## src/rtl/alu_result_register.sv

```systemverilog
// alu_result_register
//   Output stage behind the lab ALU. A debounced-by-synchronizer pushbutton
//   press captures the live ALU result into q. q is also fed back to the ALU
//   as its B operand.
//   Six active-low 7-segment drives (bit0=a .. bit6=g):
//     hex0/hex1 : registered value q (blank until the first load)
//     hex2      : load counter when LOAD_COUNT_EN is defined, else blank
//     hex3      : always blank
//     hex4/hex5 : live alu_result
//   Optional feature macro: LOAD_COUNT_EN (4-bit wrapping load counter on hex2).
module alu_result_register #(
    parameter int WIDTH       = 8,  // 1..8; displays show the value zero-extended to 8 bits
    parameter int SYNC_STAGES = 2   // >= 2
) (
    input  logic             clock,
    input  logic             resetn,
    input  logic [WIDTH-1:0] alu_result,
    input  logic             load_n,
    output logic [WIDTH-1:0] q,
    output logic             q_valid,
    output logic             load_pulse,
    output logic [6:0]       hex0,
    output logic [6:0]       hex1,
    output logic [6:0]       hex2,
    output logic [6:0]       hex3,
    output logic [6:0]       hex4,
    output logic [6:0]       hex5
);

    localparam logic [6:0] SEG_BLANK = 7'h7F;

    // Active-low hex glyphs, bit0 = segment a.
    function automatic logic [6:0] hex_glyph(input logic [3:0] nib);
        logic [6:0] seg;
        case (nib)
            4'h0:    seg = 7'h40;
            4'h1:    seg = 7'h79;
            4'h2:    seg = 7'h24;
            4'h3:    seg = 7'h30;
            4'h4:    seg = 7'h19;
            4'h5:    seg = 7'h12;
            4'h6:    seg = 7'h02;
            4'h7:    seg = 7'h78;
            4'h8:    seg = 7'h00;
            4'h9:    seg = 7'h10;
            4'hA:    seg = 7'h08;
            4'hB:    seg = 7'h03;
            4'hC:    seg = 7'h46;
            4'hD:    seg = 7'h21;
            4'hE:    seg = 7'h06;
            default: seg = 7'h0E;
        endcase
        return seg;
    endfunction

    // ------------------------------------------------------------------
    // State
    // ------------------------------------------------------------------
    // The synchronizer and history flop reset to 0 ("pressed") so that a
    // button held through reset release cannot look like a fresh press.
    logic [SYNC_STAGES-1:0] sync_q, sync_d;
    logic                   hist_q, hist_d;
    logic [WIDTH-1:0]       value_q, value_d;
    logic                   valid_q, valid_d;
    logic                   pulse_q, pulse_d;
    logic                   press;

    // Press detection and load next-state: a 1->0 transition on the
    // synchronized button loads the current (old-q based) ALU result.
    always_comb begin
        sync_d  = {sync_q[SYNC_STAGES-2:0], load_n};
        hist_d  = sync_q[SYNC_STAGES-1];
        press   = hist_q & ~sync_q[SYNC_STAGES-1];
        pulse_d = press;
        value_d = value_q;
        valid_d = valid_q;
        if (press) begin
            value_d = alu_result;
            valid_d = 1'b1;
        end
    end

    // Register update; q and load_pulse change on the same edge.
    always_ff @(posedge clock or negedge resetn) begin
        if (!resetn) begin
            sync_q  <= '0;
            hist_q  <= 1'b0;
            value_q <= '0;
            valid_q <= 1'b0;
            pulse_q <= 1'b0;
        end else begin
            sync_q  <= sync_d;
            hist_q  <= hist_d;
            value_q <= value_d;
            valid_q <= valid_d;
            pulse_q <= pulse_d;
        end
    end

    assign q          = value_q;
    assign q_valid    = valid_q;
    assign load_pulse = pulse_q;

    // ------------------------------------------------------------------
    // Optional load counter
    // ------------------------------------------------------------------
`ifdef LOAD_COUNT_EN
    logic [3:0] cnt_q, cnt_d;

    // Count loads, wrapping 15 -> 0 naturally.
    always_comb begin
        cnt_d = cnt_q;
        if (pulse_q) begin
            cnt_d = cnt_q + 4'd1;
        end
    end

    // Counter register.
    always_ff @(posedge clock or negedge resetn) begin
        if (!resetn) begin
            cnt_q <= 4'd0;
        end else begin
            cnt_q <= cnt_d;
        end
    end

    assign hex2 = hex_glyph(cnt_q);
`else
    assign hex2 = SEG_BLANK;
`endif

    // ------------------------------------------------------------------
    // Displays
    // ------------------------------------------------------------------
    logic [7:0] q_ext;
    logic [7:0] alu_ext;

    // Zero-extend both values to a full byte so narrow builds still
    // drive two digits each.
    always_comb begin
        q_ext                 = '0;
        q_ext[WIDTH-1:0]      = value_q;
        alu_ext               = '0;
        alu_ext[WIDTH-1:0]    = alu_result;
    end

    // Registered value is blank until something has been loaded.
    always_comb begin
        hex0 = SEG_BLANK;
        hex1 = SEG_BLANK;
        if (valid_q) begin
            hex0 = hex_glyph(q_ext[3:0]);
            hex1 = hex_glyph(q_ext[7:4]);
        end
    end

    assign hex3 = SEG_BLANK;
    assign hex4 = hex_glyph(alu_ext[3:0]);
    assign hex5 = hex_glyph(alu_ext[7:4]);

endmodule
```

## config.mk

```make
export PLATFORM = ihp-sg13g2
export DESIGN_NAME = alu_result_register
export DESIGN_NICKNAME = d
export VERILOG_FILES = /design/src/rtl/alu_result_register.sv
export SDC_FILE = /design/constraint.sdc
export NUM_CORES = 1
export LEC_CHECK = 0
export ABC_AREA = 1
export ABC_CLOCK_PERIOD_IN_PS = 800
export BUFFER_PORTS_ARGS = -buffer_cell sg13g2_buf_2
export CAP_MARGIN = 25
export CORE_UTILIZATION = 51
export CTS_BUF_LIST = sg13g2_buf_4
export CTS_CLUSTER_DIAMETER = 50
export DETAILED_ROUTE_END_ITERATION = 7
export PLACE_DENSITY_LB_ADDON = 0.2
export SLEW_MARGIN = 20
export SYNTH_ARGS = -nofsm -noshare
export SYNTH_HDL_FRONTEND = slang
export SYNTH_SLANG_ARGS = --single-unit
```

## constraint.sdc

```tcl
create_clock -name clock -period 0.8 [get_ports clock]
set_input_delay 0 -clock clock [delete_from_list [all_inputs] [get_ports clock]]
set_output_delay 0 -clock clock [all_outputs]
set_load 0.1 [all_outputs]
```

==> reports/qor.yml <==
outcome:
  run_status: "finished with violations"
  violations: "negative setup slack"
cells_and_area:
  mostFrequentLayoutCells: "40 x buf_2, 38 x nand2_1, 22 x nand2_2, 22 x buf_1, 17 x o21ai_1"
  drive_gt1_share_pct: 45.2
  area_delta_synth_final_pct: 57.5
  nNetsFinal: 295
  antenna_cells: 0
  final_common_cell: "buf_2"
  fillers: 176
power_and_ir_drop:
  p_leak_nw: 82.6
  vdd_drop_max_mv: 8.57
  power.total_mw: 3.63
  p_per_area_nw_per_um2: 1020
floorplan:
  coreArea_um2: 4260
  num_rows: 17
  fp.dieArea_um2: 10300
  tapCellCount: 0
  die_h_um: 102
  die_w_um: 102
  ioPinCount: 63
  start_util_pct: 53.3
clock_tree:
  insertion_delay_ns: 0.18
  cts_sinks: 13
  cts_buffer_depth: 2
  path_clk_slew_ns: 0.05
  numCtsBuffers: 3
  root_buffer: "buf_4"
  htreeDepth: 1
  cts_tree: "done"
worst_setup_path:
  timing.rr.start: "sync_q[1]"
  critPathMaxFanout: 7
  critical_path_class: "reg2out"
  r2r_cells: 3
  startpoint: "q[6]"
  endpoint_kind: "output pin"
  r2r_slack_ns: 0.09
  arrival_ns: 0.97
  endpoint: "hex1[3]"
  r2r-end: "q[6]"
  cp.required_ns: 0.80
  crit_path_start_kind: "flop"
placed_design:
  place_ws_ns: 0.0344
  numPortBuffers: 48
  gp_congestion: 0.528
  post-dp-hpwl_um: 4350
yosys:
  synth.distinct_cells: 27
  ys_warn_count: 1
  synthTopCellsByArea: "dfrbpq_1 28%, nand2_1 19%, o21ai_1 6.8%"
  ys_seq_elements: 13
  yosysSeqAreaShare_pct: 28.1
  avgSynthCellArea_um2: 11.3
  synth.top_cell.area_share_pct: 28.1
  syn_area_um2: 2270
  synth_cells: 201
  synth_top_area_cell: "dfrbpq_1"
sta:
  hold_viol: 0
  fin_ws_ns: -0.168
  maxSlewHeadroom_pct: 90.7
  finalCriticalPeriod_ns: 0.968
  slew_viol_final: 0
  rsz0062_at_grt: "yes"
  clock-skew-final_ns: 0.00176
  fin_crit_sh_pct: 121
  setup-tns-final_ns: -1.82
  max_freq_mhz: 1030
  whs_ns: 0.0439
  setup_viol: 14
  tightestPinTransition_ns: 0.233
  fanout_violations: 0
detailed_routing:
  antenna_left: 0
  wl_metal4_um: 251
  drt_iter0_markers: 144
  wl_metal2_um: 3740
  finalWirelength_um: 6440
  wl_per_cell_um: 22.7
  dr_wl_metal3_um: 2440
  viasPerCell: 5.67
  drc: 0
  dr.pass1.iters: 4
  vias: 1604
global_routing:
  grt_max_degree: 9
  grt_first_pass_wirelength_um: 9580
  grt_usage_pct: 8.19
  grt_overflow: 0
  grt_pass1_vias: 1504
  antenna_found_initial: 0
run:
  maxCapViolCount: 0
worst_hold_path:
  min_path_type: "in2async"
==> kinds of logic after synthesis <==
logic type             after synthesis  share of synthesized area, %
AND/OR/NAND/NOR                    116                          41.1
flip-flops                          13                          28.1
AO/OA/AOI/OAI                       30                          12.6
buffers and inverters               40                          17.3
other                                1                         0.320
XOR/XNOR                             1                         0.640
==> worst min-delay path by stage <==
stage | from | endpoint | cells after the start
finish | resetn | q[2] | 1
global placement | load_n | sync_q[0] | 1
CTS | resetn | sync_q[0] | 1
floorplan | load_n | sync_q[0] | 0
global route | resetn | q[2] | 1
detailed placement | load_n | sync_q[0] | 1
==> registers in the layout (all words and copies together) (netlist names) <==
name and cells:
q_valid 1, hist_q 1, load_pulse 1, q 8
sync_q 2
==> timing repair <==
item / in CTS / in global routing
endpoints found under the hold margin: 1 / 0
setup buffers: 16 / 10
setup endpoints to repair: 14 / 15
resized for setup: 28 / 7
hold buffers: 1 / 0
pin swaps: 16 / 14
==> critical path: stages (launching register included) <==
cell and delay (ns):
dfrbpq_2 0.24, inv_2 0.07, nand2_1 0.07, or2_1 0.09, nand3_1 0.17, buf_16 0.15
==> per-layer routing <==
| metal | vias to the layer above | part of all wire [%] | track usage (%) |
|---|---|---|---|
| Metal5 | - | 0 | 0 |
| Metal4 | 0 | 3.9 | 0 |
| Metal3 | 55 | 38 | 10.8 |
| Metal2 | 760 | 58 | 23.8 |
| Metal1 | 789 | - | - |
==> Yosys cell counts, drive strengths merged <==
cell    number
dfrbpq      13
a22oi        4
a21oi        9
inv         21
tiehi        1
nand3       16
nand2       60
nand3b       1
nor3         2
nand2b       8
o21ai       17
xor2         1
nand4        1
buf         19
and3         1
nor2b        3
and2         1
or2          1
nor2        22
==> report_power, final <==
part           switching, mW  internal [mW]
clock                  0.145          0.142
combinational           1.52          0.806
sequential            0.0697          0.946
total                   1.73           1.89
==> final cells by class <==
class | instances | area, um2 | share of cell area (%)
multi-input combinational | 147 | 1370 | 38.2
inverter | 21 | 194 | 5.43
sequential | 13 | 653 | 18.3
clock inverter | 1 | 5.44 | 0.152
tie | 14 | 102 | 2.84
clock buffer | 3 | 43.5 | 1.22
timing repair buffer | 84 | 1210 | 33.8
==> stage by stage <==
step	util (%)	instances	cell area (um2)
3_5_place_dp	73.1	252	3110
3_3_place_gp	73.1	252	3110
5_1_grt	83.9	283	3570
6_report	83.9	283	3570
4_1_cts	80.7	273	3440
2_1_floorplan	-	214	2480
Note: power is estimated with default switching activity, not from simulation.
